$ cat config.mk
export PLATFORM = ihp-sg13g2
export DESIGN_NAME = pulse_sync_dst_mc
export DESIGN_NICKNAME = d
export VERILOG_FILES = /design/src/rtl/pulse_sync_pkg.sv /design/src/rtl/rr_arb.sv /design/src/rtl/pulse_sync_dst_mc.sv
export SDC_FILE = /design/constraint.sdc
export NUM_CORES = 1
export LEC_CHECK = 0
export ABC_AREA = 0
export BUFFER_PORTS_ARGS = -buffer_cell sg13g2_buf_2
export CORE_UTILIZATION = 53
export CTS_CLUSTER_DIAMETER = 80
export DETAILED_ROUTE_END_ITERATION = 8
export GPL_TIMING_DRIVEN = 1
export PLACE_DENSITY = 0.85
export SYNTH_ARGS = -nofsm -noshare
export SYNTH_HDL_FRONTEND = slang
export SYNTH_SLANG_ARGS = --single-unit
$ cat constraint.sdc
create_clock -name clk_dst -period 4 [get_ports clk_dst]
set_input_delay 0.4 -clock clk_dst [delete_from_list [all_inputs] [get_ports clk_dst]]
set_output_delay 0.4 -clock clk_dst [all_outputs]
set_load 0.02 [all_outputs]
$ cat src/rtl/pulse_sync_pkg.sv
// Shared constants and helpers for the pulse synchronizer family.
package pulse_sync_pkg;
  localparam int STAGES_MIN = 2;
  localparam int STAGES_MAX = 4;
  localparam int N_CH_MAX   = 32;

  function automatic int clog2(input int v);
    int r;
    r = 0;
    for (int i = 0; i < 32; i++)
      if ((1 << i) < v) r = i + 1;
    return r;
  endfunction
endpackage

$ cat src/rtl/rr_arb.sv
// Combinational round-robin arbiter: first request after ptr, wrapping to 0.
module rr_arb
  import pulse_sync_pkg::*;
#(
  parameter int N    = 4,
  parameter int ID_W = 2
) (
  input  logic [N-1:0]    req,
  input  logic [ID_W-1:0] ptr,
  output logic [N-1:0]    gnt,
  output logic [ID_W-1:0] id,
  output logic            any
);
  // Two passes: channels above ptr win first, then the lowest at or below it.
  always_comb begin
    gnt = '0;
    id  = '0;
    any = 1'b0;
    for (int i = 0; i < N; i++) begin
      if (!any && req[i] && (i > int'(ptr))) begin
        any    = 1'b1;
        gnt[i] = 1'b1;
        id     = ID_W'(i);
      end
    end
    for (int i = 0; i < N; i++) begin
      if (!any && req[i]) begin
        any    = 1'b1;
        gnt[i] = 1'b1;
        id     = ID_W'(i);
      end
    end
  end
endmodule

$ cat src/rtl/pulse_sync_dst_mc.sv
// Multi-channel destination half of a toggle pulse synchronizer with a
// per-channel pending counter and a round-robin event queue.
module pulse_sync_dst_mc
  import pulse_sync_pkg::*;
#(
  parameter  int N_CH   = 4,
  parameter  int STAGES = 2,
  parameter  int CNT_W  = 4,
  localparam int ID_W   = (clog2(N_CH) > 1) ? clog2(N_CH) : 1
) (
  input  logic            clk_dst,
  input  logic            rst_n,
  input  logic [N_CH-1:0] tq,
  output logic [N_CH-1:0] ack,
  output logic [N_CH-1:0] d_out,
  output logic            ev_valid,
  output logic [ID_W-1:0] ev_id,
  input  logic            ev_ready,
  output logic [N_CH-1:0] ovf,
  input  logic [N_CH-1:0] ovf_clr
);
  if (STAGES < STAGES_MIN || STAGES > STAGES_MAX) begin : g_bad_stages
    $fatal(1, "pulse_sync_dst_mc: STAGES out of range");
  end
  if (N_CH < 1 || N_CH > N_CH_MAX) begin : g_bad_nch
    $fatal(1, "pulse_sync_dst_mc: N_CH out of range");
  end

  logic [N_CH-1:0]            tq_s, tq_d, evt;
  logic [N_CH-1:0][CNT_W-1:0] pend;
  logic [N_CH-1:0]            req, gnt, pop, ovf_set;
  logic [ID_W-1:0]            gnt_id;
  logic                       gnt_any, load;

  for (genvar i = 0; i < N_CH; i++) begin : g_sync
    logic [STAGES-1:0] sr;
    always_ff @(posedge clk_dst or negedge rst_n) begin
      if (!rst_n) sr <= '0;
      else        sr <= {sr[STAGES-2:0], tq[i]};
    end
    assign tq_s[i] = sr[STAGES-1];
    assign req[i]  = |pend[i];
  end

  assign evt = tq_s ^ tq_d;
  assign ack = tq_d;

  // ev_id doubles as the round-robin pointer: both change only on a load.
  rr_arb #(.N(N_CH), .ID_W(ID_W)) u_arb (
    .req (req),
    .ptr (ev_id),
    .gnt (gnt),
    .id  (gnt_id),
    .any (gnt_any)
  );

  assign load = (!ev_valid || ev_ready) && gnt_any;
  assign pop  = load ? gnt : '0;

  always_comb begin
    ovf_set = '0;
    for (int i = 0; i < N_CH; i++)
      ovf_set[i] = evt[i] && !pop[i] && (&pend[i]);
  end

  always_ff @(posedge clk_dst or negedge rst_n) begin
    if (!rst_n) begin
      tq_d  <= '0;
      d_out <= '0;
      pend  <= '0;
      ovf   <= '0;
    end else begin
      tq_d  <= tq_s;
      d_out <= evt;
      for (int i = 0; i < N_CH; i++) begin
        if (evt[i] && !pop[i] && !(&pend[i])) pend[i] <= pend[i] + CNT_W'(1);
        else if (pop[i] && !evt[i])           pend[i] <= pend[i] - CNT_W'(1);
        if (ovf_set[i])      ovf[i] <= 1'b1;
        else if (ovf_clr[i]) ovf[i] <= 1'b0;
      end
    end
  end

  always_ff @(posedge clk_dst or negedge rst_n) begin
    if (!rst_n) begin
      ev_valid <= 1'b0;
      ev_id    <= '0;
    end else if (load) begin
      ev_valid <= 1'b1;
      ev_id    <= gnt_id;
    end else if (ev_ready) begin
      ev_valid <= 1'b0;
    end
  end
endmodule

; ---- Yosys cells after proc, flatten, opt, wreduce, memory -nomap -nowiden
; Cells that the tools add are included.
[totals]
input_bits = 11
register_bits = 69
[op_classes]
n_reduce_logical = 66
magnitude_cmp = 4
bitwise_logic = 1
addsub = 8
muxes = 41
[op_table]
columns = cell, count
row1 = 3-bit by 32-bit > comparator with 1-bit output (first input constant), 2
row2 = 4-bit 2-to-1 mux, 9
row3 = 1-bit by 32-bit > comparator with 1-bit output (first input constant), 1
row4 = 2-bit by 32-bit > comparator with 1-bit output (first input constant), 1
row5 = 1-bit logical AND, 28
row6 = 1-bit 2-to-1 mux, 26
row7 = 1-bit logical NOT, 20
row8 = 2-bit nonzero test, 9
row9 = 4-bit by 1-bit adder with 4-bit output (second input constant), 4
row10 = 4-bit AND reduction, 4
row11 = 4-bit OR reduction, 4
row12 = 4-bit by 1-bit subtractor with 4-bit output (second input constant), 4
row13 = 2-bit 2-to-1 mux, 6
row14 = 4-bit bitwise XOR, 1
row15 = 1-bit logical OR, 1

; ---- Depth between registers and ports, before layout
; Gate-level depths: netlist (run 1).
[depth]
depth_word = 33
mapped_depth = 8
mapped_depth_nobuf = 6

; ---- By module
; Synthesis (run 1) repeated with hierarchy kept, for this count alone.
[hier_totals]
hier_cells = 339
area_unflattened_um2 = 6330.3
[modules_own_cells]
columns = module, area_per_inst_um2, seq_area_each_um2, cells_each, n_inst
row1 = pulse_sync_dst_mc, 5626.3, 3380.2, 260, 1
row2 = rr_arb, 703.9, 0.0, 79, 1

; ---- Least setup slack after synthesis (run 1)
; No wires, ideal clock.
[synth_path]
path_type = register to register
start = register pend[6] (netlist bit)
end = register pend[9] (netlist bit)
setup_ns = 0.125
arrival_ns = 1.151
slack_ns = 2.724
path_stages_with_launch = 8
cell_sequence = dfrbpq_1 > nor4_1 > nand2_1 > a221oi_1 > buf_2 > and4_1 > a21o_1 > a21oi_1
[synth_between]
elab_chain_cells = 30
[synth_rtl]
columns = element, line_no
row1 = start: declaration, pulse_sync_dst_mc.sv:30  ; logic [N_CH-1:0][CNT_W-1:0] pend;
row2 = start signal: indexed assignment, pulse_sync_dst_mc.sv:77  ; else if (pop[i] && !evt[i]) pend[i] <= pend[i] - CNT_W'(1);
row3 = 4-bit OR reduction (*), pulse_sync_dst_mc.sv:42  ; assign req[i] = |pend[i];
row4 = 1-bit logical AND (2 in series), rr_arb.sv:20  ; if (!any && req[i] && (i > int'(ptr))) begin
row5 = 1-bit 2-to-1 mux, rr_arb.sv:20
row6 = 1-bit logical NOT, rr_arb.sv:20
row7 = 1-bit logical AND (2 in series), rr_arb.sv:20
row8 = 1-bit 2-to-1 mux, rr_arb.sv:20
row9 = 1-bit logical NOT, rr_arb.sv:20
row10 = 1-bit logical AND (2 in series), rr_arb.sv:20
row11 = [10 not listed], -
row12 = 1-bit logical NOT, rr_arb.sv:27  ; if (!any && req[i]) begin
row13 = 1-bit logical AND, rr_arb.sv:27
row14 = 1-bit 2-to-1 mux, rr_arb.sv:27
row15 = 1-bit logical AND, pulse_sync_dst_mc.sv:57  ; assign load = (!ev_valid || ev_ready) && gnt_any;
row16 = 4-bit 2-to-1 mux (*), pulse_sync_dst_mc.sv:58  ; assign pop = load ? gnt : '0;
row17 = 1-bit logical NOT, pulse_sync_dst_mc.sv:76  ; if (evt[i] && !pop[i] && !(&pend[i])) pend[i] <= pend[i] + CNT_W'(1);
row18 = 1-bit logical AND (2 in series), pulse_sync_dst_mc.sv:76
row19 = 4-bit 2-to-1 mux or 2-bit nonzero test (tied branches), -
; Every way passes the cells marked *; elsewhere a longest branch is shown, timed or not.
; A chain may end at the register's enable or synchronous reset.

; ---- Worst setup path in the final report (run 1)
[layout_path]
start = register pend[6] (netlist bit)
end = register pend[10] (netlist bit)
; The elaborated chain is that of the path after synthesis.

==> reports/metrics.cfg, run 1 <==
[global_route]
grt_pass1_vias=1616
antenna_found_initial=0
grt_overflow=0
grt_pass1_wl_um=10050
grt_max_degree=9
grt_usage=0.06322

[logic_synthesis]
yosysWarnings=1
netlist.area_leader.share=0.4995
ys_types=33
syn_inst=235
synth.area.top_cells=dfrbpq_1 (50%), buf_1 (5.7%), o21ai_1 (5.5%), xnor2_1 (3.4%), a21oi_1 (3.3%)
yosys_register_bits=39
avgSynthCellArea_sq_um=16.28
synth-seq-area-share=0.4995
post-synth-top-area-cell=dfrbpq_1
synth_area_sq_mm=0.003825
synth-main-ff-cell=dfrbpq_1

[timing]
worst_pin_slew_ns=0.4915
fin_hold_ws_ns=0.1946
drv_fanout=0
max_slew_margin=0.8040
hold_violations=0
drv_slew=0
period_needed_ns=1.685
clock_skew_ns=0.003969
fmax_mhz=593.5
setup_violations=0
rsz0062_at_grt=no
finalCritPeriodShare=0.4212
setup_tns_ns=0

[detailed_routing]
remaining_drc_errors=0
first_iter_violations=87
dr_wl_metal4_um=65
vias=1631
avgViaCountPerCell=5.974
detail_route.first_pass.iterations=4
top_layer_used=Metal4
ant_nets=0
wl_per_cell_um=22.95
wl_metal2_um=3515
wirelength_um=6264
metal3_length_um=2682

[setup_path]
worstSetupEndpointType=register
worst_ep_arrival_time_ns=1.80
timing.rr.start=pend[6]
cp_slowest_cell=a221oi_1
cp_data_required_time_ns=4.11
critPathMaxFanout=8
critPathLaunch=pend[6]
crit_path_start_kind=register
cp_cell_sequence=nor4_1 -> nand2_1 -> a221oi_1 -> nand2_1 -> a221oi_1 -> nor2b_1
critPathMaxStageDelay_ns=0.42
path_class=reg -> reg

[clock_network]
cts_max_level=3
numClockSinks=39
cts_tree=done
clock_path_buffers=2
clk_pin_slew_worst_paths_ns=0.04
cts-root-buf=buf_4
numCtsBuffers=9
clock_latency_ns=0.23
cts_setup_buffers=0
cts_resized=0
ctsHoldBuffers=0

[finish]
finish.utilization=0.5953
layout.nets=285
diodes=0
drive_above_1_share=0.1612
syn_to_final_growth_pct=9.345
stdcell_area_sq_mm=0.004182

[floorplan]
die_w_um=120.0
core.rowCount=22
floorplan.die_area_sq_mm=0.01439
tap_cells=0
initial_core_util=0.5444
pin_count=56
die_h_um=120.0
core_region_area_sq_mm=0.007025

[placed_design]
placedInstanceArea_sq_mm=0.004046
port_buffers=25
dp_hpwl_um=5016
gp_congestion=0.5217

[pwr]
pwr-share-clk=0.136
p_int_uw=857.0
power.total_mw=1.205
p_sw_frac=0.2889
peakVddDrop_uv=3213
power_frac_comb=0.270
seq_power_share=0.594
power.leakage_nw=200.2
power_density_mw_per_mm2=288.2
switchingPower_uw=348.2

[job]
maxCapViolations=0

[min_path]
min_from=g_sync[3].sr[0]
hp-class=reg -> reg

[run_status]
outcome=completed

critical path, delay by kind of cell, from the launching register on:
kind	cells	cell delay (ns)
flops	1	0.24
compound gates	2	0.62
simple gates	4	0.71
placed cells by master (no fill, tap or decap), drive strengths merged:
cell type	instances
dfrbpq	39
nand2	12
nand3	6
buf	45
a21oi	17
and3	4
a221oi	8
nor3	11
nand4	3
or4	4
nand3b	1
xnor2	9
a21o	6
and2	1
tielo	30
nand2b	4
mux2	1
nor4	6
and4	3
nor2b	8
inv	16
o21ai	23
nor2	8
a22oi	4
or2	4
area by class of cell:
cell class / instances / area [sq um]
Multi-Input combinational cell: 143 / 1530
Tie cell: 30 / 217.7
Clock inverter: 1 / 5.443
Inverter: 15 / 81.65
Fill cell: 360 / 2843
Timing Repair Buffer: 36 / 306.6
Sequential cell: 39 / 1911
Clock buffer: 9 / 130.6
worst paths after layout:
kind / end / slack [ns] / cells after the start
max: pend[10] / 2.32 / 6
min: g_sync[3].sr[1] / 0.19 / 0
max reg2reg: pend[10] / 2.32 / 6
min reg2reg: g_sync[3].sr[1] / 0.19 / 0
max in group asynchronous: d_out[0] / 2.99 / 4
min in group asynchronous: pend[6] / 0.41 / 1
per-layer routing:
layer | GRT usage | vias to the layer above
Metal1 | - | 880
Metal2 | 0.1627 | 731
Metal3 | 0.09793 | 20
Metal4 | 0 | 0
Metal5 | 0 | -
registers in the layout, summed over array words and instances, names as in the netlist:
| register | flops |
|---|---|
| g_sync.sr | 8 |
| ev_id | 2 |
| d_out | 4 |
| ev_valid | 1 |
| ack | 4 |
| ovf | 4 |
| pend | 16 |
cells by family (layout without fill, tap and decap cells):
family	after synthesis	after routing	synth area share
AOI/OAI and AO/OA	58	58	0.1608
xor gates and xnor gates	9	9	0.03416
buffers and inverters	52	61	0.09868
DFF	39	39	0.4995
muxes	1	1	0.004744
other	1	30	0.001898
and+or+nand+nor	75	75	0.2002
cell usage after synthesis (3+ instances only):
cell type	number
a21oi_1	14
buf_1	30
nand2b_1	3
a22oi_1	4
or2_1	4
or4_1	4
nor4_2	3
nor3_1	10
and4_1	3
a21o_1	6
nor4_1	3
xnor2_1	9
nand3_1	6
dfrbpq_1	39
inv_1	15
o21ai_1	23
a221oi_1	8
nand4_1	3
nor2_1	7
and3_1	3
nor2b_1	8
buf_2	6
a21oi_2	3
nand2_1	12
through the flow:
step | instances | worst slack, ns
after detailed placement | 263 | 2.359
after floorplan | 264 | 2.724
after global routing | 273 | 2.195
after global placement | 263 | 2.442
final | 273 | 2.315
after CTS | 273 | 2.356
power by group through the flow:
stage	combinational (mW)	clock [mW]	sequential, mW
finish	0.326	0.163	0.716
global placement	0.309	0	0.718
detailed placement	0.323	0	0.723
floorplan	0.263	0	0.711
CTS	0.324	0.169	0.717
global route	0.363	0.184	0.729
No activity file was read; power rests on OpenSTA's default activity.
==> run 2: changes to the inputs <==
==> constraint.sdc (replaced) <==
create_clock -name clk_dst -period 1.7 [get_ports clk_dst]
set_input_delay 0.17 -clock clk_dst [delete_from_list [all_inputs] [get_ports clk_dst]]
set_output_delay 0.17 -clock clk_dst [all_outputs]
set_load 0.02 [all_outputs]
==> run 2 against run 1 <==
Sequential power rose by 140%. Non-clock buffer count rose by 2. Largest power group unchanged. Clock-buffer cell count did not move. Combinational power rose by 140%. Largest cell class unchanged.
==> reports/metrics.cfg, run 2 (synthesized netlist as in run 1, its figures left out) <==
[detailed_routing]
vias=1612  ; -1.2%
wirelength_um=6249  ; -0.24%
wl_per_cell_um=22.72  ; -0.96%
dr_wl_metal4_um=148  ; +130%
avgViaCountPerCell=5.862  ; -1.9%
ant_nets=0  ; unchanged
remaining_drc_errors=0  ; unchanged
metal3_length_um=2737  ; +2.1%
wl_metal2_um=3363  ; -4.3%
first_iter_violations=108  ; +24%
detail_route.first_pass.iterations=4  ; unchanged

[floorplan]
floorplan.die_area_sq_mm=0.01439  ; unchanged
core_region_area_sq_mm=0.007025  ; unchanged
core.rowCount=22  ; unchanged
pin_count=56  ; unchanged
die_w_um=120.0  ; unchanged
initial_core_util=0.5444  ; unchanged
tap_cells=0  ; unchanged
die_h_um=120.0  ; unchanged

[timing]
max_slew_margin=0.8576  ; +0.05359
hold_violations=0  ; unchanged
setup_violations=0  ; unchanged
fin_hold_ws_ns=0.02755  ; -0.1671 ns
setup_tns_ns=0  ; unchanged
clock_skew_ns=0.005286  ; +0.001317 ns
fmax_mhz=658.0  ; +11%
drv_slew=0  ; unchanged
worst_pin_slew_ns=0.3571  ; -0.1344 ns
rsz0062_at_grt=no
period_needed_ns=1.520  ; -0.1651 ns
finalCritPeriodShare=0.8940  ; +0.4728
layout_setup_ws_ns=0.1803  ; -2.135 ns
drv_fanout=0  ; unchanged

[clock_network]
numCtsBuffers=9  ; unchanged
clock_latency_ns=0.23  ; about the same
clk_pin_slew_worst_paths_ns=0.04  ; about the same
cts_resized=0  ; unchanged
ctsHoldBuffers=0  ; unchanged
numClockSinks=39  ; unchanged
cts-root-buf=buf_4
cts_max_level=3  ; unchanged
cts_tree=done
clock_path_buffers=2  ; unchanged
cts_setup_buffers=0  ; unchanged

[setup_path]
timing.rr.start=pend[6]
cp_slowest_cell=nor4_1
path_class=reg -> reg
worstSetupEndpointType=register
worst-path-buf-inv=1  ; +1
cp_data_required_time_ns=1.80  ; -2.31 ns
path_delay_family=simple AND/OR/NAND/NOR gates
critPathLaunch=pend[6]
r2r-end=pend[9]
critPathCapture=pend[9]
reg2reg_slack_ns=0.18  ; -2.13 ns
worstRegToRegCells=7  ; +1
critPathMaxStageDelay_ns=0.34  ; -0.08 ns
crit_path_start_kind=register
cp.depth=7  ; +1
worst_ep_arrival_time_ns=1.62  ; -0.18 ns
cp_cell_sequence=nor4_1 -> nand2_1 -> a221oi_1 -> buf_1 -> and4_1 -> a21o_1 -> a21oi_1
critPathMaxFanout=8  ; unchanged

[finish]
layout.cells.most_common=dfrbpq_1
syn_to_final_growth_pct=9.725
largest_reg_flops=16  ; unchanged
regMostFlops=pend
stdcell_area_sq_mm=0.004197  ; +0.35%
drive_above_1_share=0.1600  ; -0.001172
layout.nets=287  ; +0.70%
nFillCells=392  ; +8.9%
reg_top3=pend x16, g_sync.sr x8
final_cell_mix=dfrbpq_1 (39), tielo (30), buf_2 (25)
diodes=0  ; unchanged

[global_route]
busiest_layer=Metal2
grt_pass1_vias=1607  ; -0.56%
grt_usage=0.06322  ; unchanged
grt_pass1_wl_um=9957  ; -0.94%
grt_use_metal2=0.1617  ; -0.0009983
metal4_usage=0  ; unchanged
grt_overflow=0  ; unchanged
gr-usage-metal3=0.09869  ; +0.0007572
antenna_found_initial=0  ; unchanged
grt_max_degree=9  ; unchanged

[placed_design]
dp_hpwl_um=4978  ; -0.76%
gp_congestion=0.5212  ; about the same
placedInstanceArea_sq_mm=0.004061  ; +0.36%
pre_cts_slack_ns=0.1925  ; -2.167 ns
port_buffers=25  ; unchanged

[job]
maxCapViolations=0  ; unchanged

[pwr]
power.total_mw=2.852  ; +140%
peakVddDrop_uv=4213  ; +31%
power.leakage_nw=194.1  ; -3.0%
power_density_mw_per_mm2=679.6  ; +140%

[run_status]
outcome=completed

[min_path]
hp-class=in -> reg

## run 2: cell types whose count changed in the layout (fill, tap and decap cells not counted), sizes merged
cell and change:
buf +2
## run 2: routing by layer
metal,part of all wire,up-vias
Metal5,0,-
Metal4,0.024,0
Metal3,0.44,33
Metal2,0.54,698
Metal1,-,881
## run 2: stage by stage
| step | util | std cells |
|---|---|---|
| floorplan | - | 264 |
| global placement | 0.5780 | 265 |
| detailed placement | 0.5780 | 265 |
| CTS | 0.5974 | 275 |
| global route | 0.5974 | 275 |
| finish | 0.5974 | 275 |
## run 2: worst min-delay path by stage
stage                                  to             from  cells past startpoint  slack [ns]
final                     g_sync[2].sr[0]            tq[2]                      1        0.03
after global routing      g_sync[3].sr[0]            tq[3]                      1      0.0006
after CTS                 g_sync[2].sr[0]            tq[2]                      1        0.01
after detailed placement  g_sync[0].sr[1]  g_sync[0].sr[0]                      0        0.19
after global placement    g_sync[0].sr[1]  g_sync[0].sr[0]                      0        0.18
after floorplan           g_sync[0].sr[1]  g_sync[0].sr[0]                      0        0.18
## run 2: cell type report
| cell class | instances | area, sq um | share of cell area |
|---|---|---|---|
| tie cells | 30 | 217.7 | 0.05188 |
| multi-input cells | 143 | 1530 | 0.3645 |
| inverters | 15 | 81.65 | 0.01946 |
| clock buffers | 9 | 130.6 | 0.03113 |
| repair buffers | 38 | 321.1 | 0.07652 |
| flip-flops and latches | 39 | 1911 | 0.4553 |
| clock inverters | 1 | 5.443 | 0.001297 |
## run 2: worst register-to-register path: cells and delay by family (launching register included)
family | cells | stage delay [ns]
buffers and inverters | 1 | 0.17
AOI/OAI and AO/OA | 3 | 0.31
and+or+nand+nor | 3 | 0.67
DFF | 1 | 0.24
## run 2: power by group
| group | internal (mW) | switching (mW) |
|---|---|---|
| Combinational | 0.304 | 0.470 |
| Sequential | 1.52 | 0.167 |
| Clock | 0.195 | 0.194 |
| Total | 2.02 | 0.831 |
==> run 3: changes to the inputs <==
--- a/config.mk
+++ b/config.mk
@@ -6,12 +6,13 @@
 export NUM_CORES = 1
 export LEC_CHECK = 0
 export ABC_AREA = 0
-export BUFFER_PORTS_ARGS = -buffer_cell sg13g2_buf_2
 export CORE_UTILIZATION = 53
 export CTS_CLUSTER_DIAMETER = 80
 export DETAILED_ROUTE_END_ITERATION = 8
+export DONT_BUFFER_PORTS = 1
 export GPL_TIMING_DRIVEN = 1
-export PLACE_DENSITY = 0.85
+export PLACE_DENSITY = 0.76
+export SLEW_MARGIN = 20
 export SYNTH_ARGS = -nofsm -noshare
 export SYNTH_HDL_FRONTEND = slang
 export SYNTH_SLANG_ARGS = --single-unit
==> run 3 against run 2 <==
Setup slack lost 0.018 ns. Sequential power grew 2%. Clock skew shrank 0.0012 ns. Final cell count shrank 9.8%. Via count shrank 5.7%. Critical endpoint unchanged. Largest cell class unchanged.
==> reports/metrics.cfg, run 3 (synthesized netlist as in run 1, its figures left out) <==
[clock_network]
clock_path_buffers=2  ; unchanged
clock_latency_ns=0.22  ; about the same
cts_setup_buffers=0  ; unchanged
numCtsBuffers=9  ; unchanged
cts_tree=done
cts_max_level=3  ; unchanged
cts-root-buf=buf_4
clk_pin_slew_worst_paths_ns=0.04  ; about the same
numClockSinks=39  ; unchanged

[global_route]
grt_usage=0.05983  ; -0.003388
grt_pass1_wl_um=9360  ; -6.0%
grt_overflow=0  ; unchanged
antenna_found_initial=0  ; unchanged
grt_pass1_vias=1549  ; -3.6%
grt_max_degree=40  ; +31

[min_path]
hp-class=in -> async

[floorplan]
initial_core_util=0.5444  ; unchanged
tap_cells=0  ; unchanged
core_region_area_sq_mm=0.007025  ; unchanged
die_h_um=120.0  ; unchanged
pin_count=56  ; unchanged
floorplan.die_area_sq_mm=0.01439  ; unchanged
die_w_um=120.0  ; unchanged
core.rowCount=22  ; unchanged

[timing]
fmax_mhz=650.5  ; -1.1%
hold_violations=0  ; unchanged
max_slew_margin=0.8588  ; +0.001167
setup_tns_ns=0  ; unchanged
setup_violations=0  ; unchanged
finalCritPeriodShare=0.9043  ; +0.01031
drv_fanout=0  ; unchanged
period_needed_ns=1.537  ; +0.01753 ns
rsz0062_at_grt=no
worst_pin_slew_ns=0.3542  ; -0.002924 ns
layout_setup_ws_ns=0.1627  ; -0.01753 ns
clock_skew_ns=0.004104  ; -0.001182 ns
drv_slew=0  ; unchanged

[finish]
largest_reg_flops=16  ; unchanged
nFillCells=378  ; -3.6%
layout.nets=260  ; -9.4%
regMostFlops=pend
final_cell_mix=dfrbpq_1 (39), tielo (30), o21ai_1 (23)
layout.cells.most_common=dfrbpq_1
finish.utilization=0.5697  ; -0.02763
syn_to_final_growth_pct=4.649
reg_top3=pend x16, g_sync.sr x8
drive_above_1_share=0.08065  ; -0.07935
stdcell_area_sq_mm=0.004003  ; -4.6%
diodes=0  ; unchanged
fin_cells=248  ; -9.8%

[detailed_routing]
ant_nets=0  ; unchanged
vias=1520  ; -5.7%
first_iter_violations=78  ; -28%
detail_route.first_pass.iterations=4  ; unchanged
avgViaCountPerCell=6.129  ; +4.6%
wl_per_cell_um=23.90  ; +5.2%
wirelength_um=5928  ; -5.1%
remaining_drc_errors=0  ; unchanged

[pwr]
p_sw_frac=0.2860  ; -0.005467
seq_power_share=0.621  ; +0.029
power_frac_comb=0.241  ; -0.030
pwr-share-clk=0.138  ; about the same
p_int_mw=1.990  ; -1.5%
switchingPower_uw=797.1  ; -4.1%
power_density_mw_per_mm2=696.4  ; +2.5%
power.leakage_nw=207.5  ; +6.9%
peakVddDrop_uv=3590  ; -15%

[setup_path]
worstRegToRegCells=6  ; -1
timing.rr.start=pend[14]
reg2reg_slack_ns=0.16  ; -0.02 ns
r2r-end=pend[9]
critPathMaxFanout=7  ; -1
worst_ep_arrival_time_ns=1.64  ; +0.02 ns
path_class=reg -> reg
cp_data_required_time_ns=1.80  ; about the same
critPathLaunch=pend[14]
critPathCapture=pend[9]
worstSetupEndpointType=register
crit_path_start_kind=register

[placed_design]
pre_cts_slack_ns=0.1277  ; -0.06481 ns
port_buffers=0  ; -100%
place_inst=234  ; -12%
gp_congestion=0.5273  ; +1.2%
placedInstanceArea_sq_mm=0.003790  ; -6.7%
dp_hpwl_um=4485  ; -9.9%

[run_status]
outcome=completed

[job]
maxCapViolations=0  ; unchanged

[run 3: layer usage]
layer	vias to the layer above	wire, um	track usage
Metal4	0	168	0
Metal5	-	0	0
Metal2	659	3099	0.1544
Metal3	32	2660	0.09238
Metal1	829	-	-
[run 3: through the flow]
step	hold slack, ns	power [mW]
after floorplan	0.1836	2.292
after global placement	0.1839	2.379
after detailed placement	0.1842	2.397
after CTS	0.04808	2.793
after global routing	0.03549	2.950
final	0.04721	2.787
[run 3: final cells by class]
class	count	area, sq um	area share
sequential	39	1911	0.4773
multi-input combinational	143	1540	0.3849
inverter	15	81.65	0.02040
timing repair buffer	11	116.1	0.02901
tie	30	217.7	0.05440
clock inverter	1	5.443	0.001360
clock buffer	9	130.6	0.03264
[run 3: repair_timing]
| item | in CTS | in global routing |
|---|---|---|
| resized for setup | 0 | 1 |
| hold endpoints to repair | 4 | 0 |
| hold buffers | 4 | 0 |
| endpoints found under the setup margin | 0 | 2 |
[run 3: critical path: stages, from the launching register on]
cell and delay [ns]:
dfrbpq_1 0.23, nor4_2 0.33, o21ai_1 0.11, a221oi_1 0.32, and4_1 0.27, a21o_1 0.09, a21oi_1 0.06
[run 3: power groups by stage]
stage / sequential [mW] / combinational [mW] / clock [mW]
floorplan: 1.67 / 0.618 / 0
global placement: 1.73 / 0.646 / 0
detailed placement: 1.74 / 0.656 / 0
CTS: 1.73 / 0.667 / 0.399
global route: 1.76 / 0.755 / 0.436
finish: 1.73 / 0.673 / 0.384
[run 3: how the worst min path moves through the flow]
stage                          from         endpoint  slack [ns]  cells after the start
floorplan           g_sync[0].sr[0]  g_sync[0].sr[1]        0.18                      0
global placement    g_sync[3].sr[0]  g_sync[3].sr[1]        0.18                      0
detailed placement  g_sync[3].sr[0]  g_sync[3].sr[1]        0.18                      0
CTS                           rst_n           ovf[3]        0.05                      0
global route                  rst_n           ovf[3]        0.04                      0
finish                        rst_n         pend[13]        0.05                      0
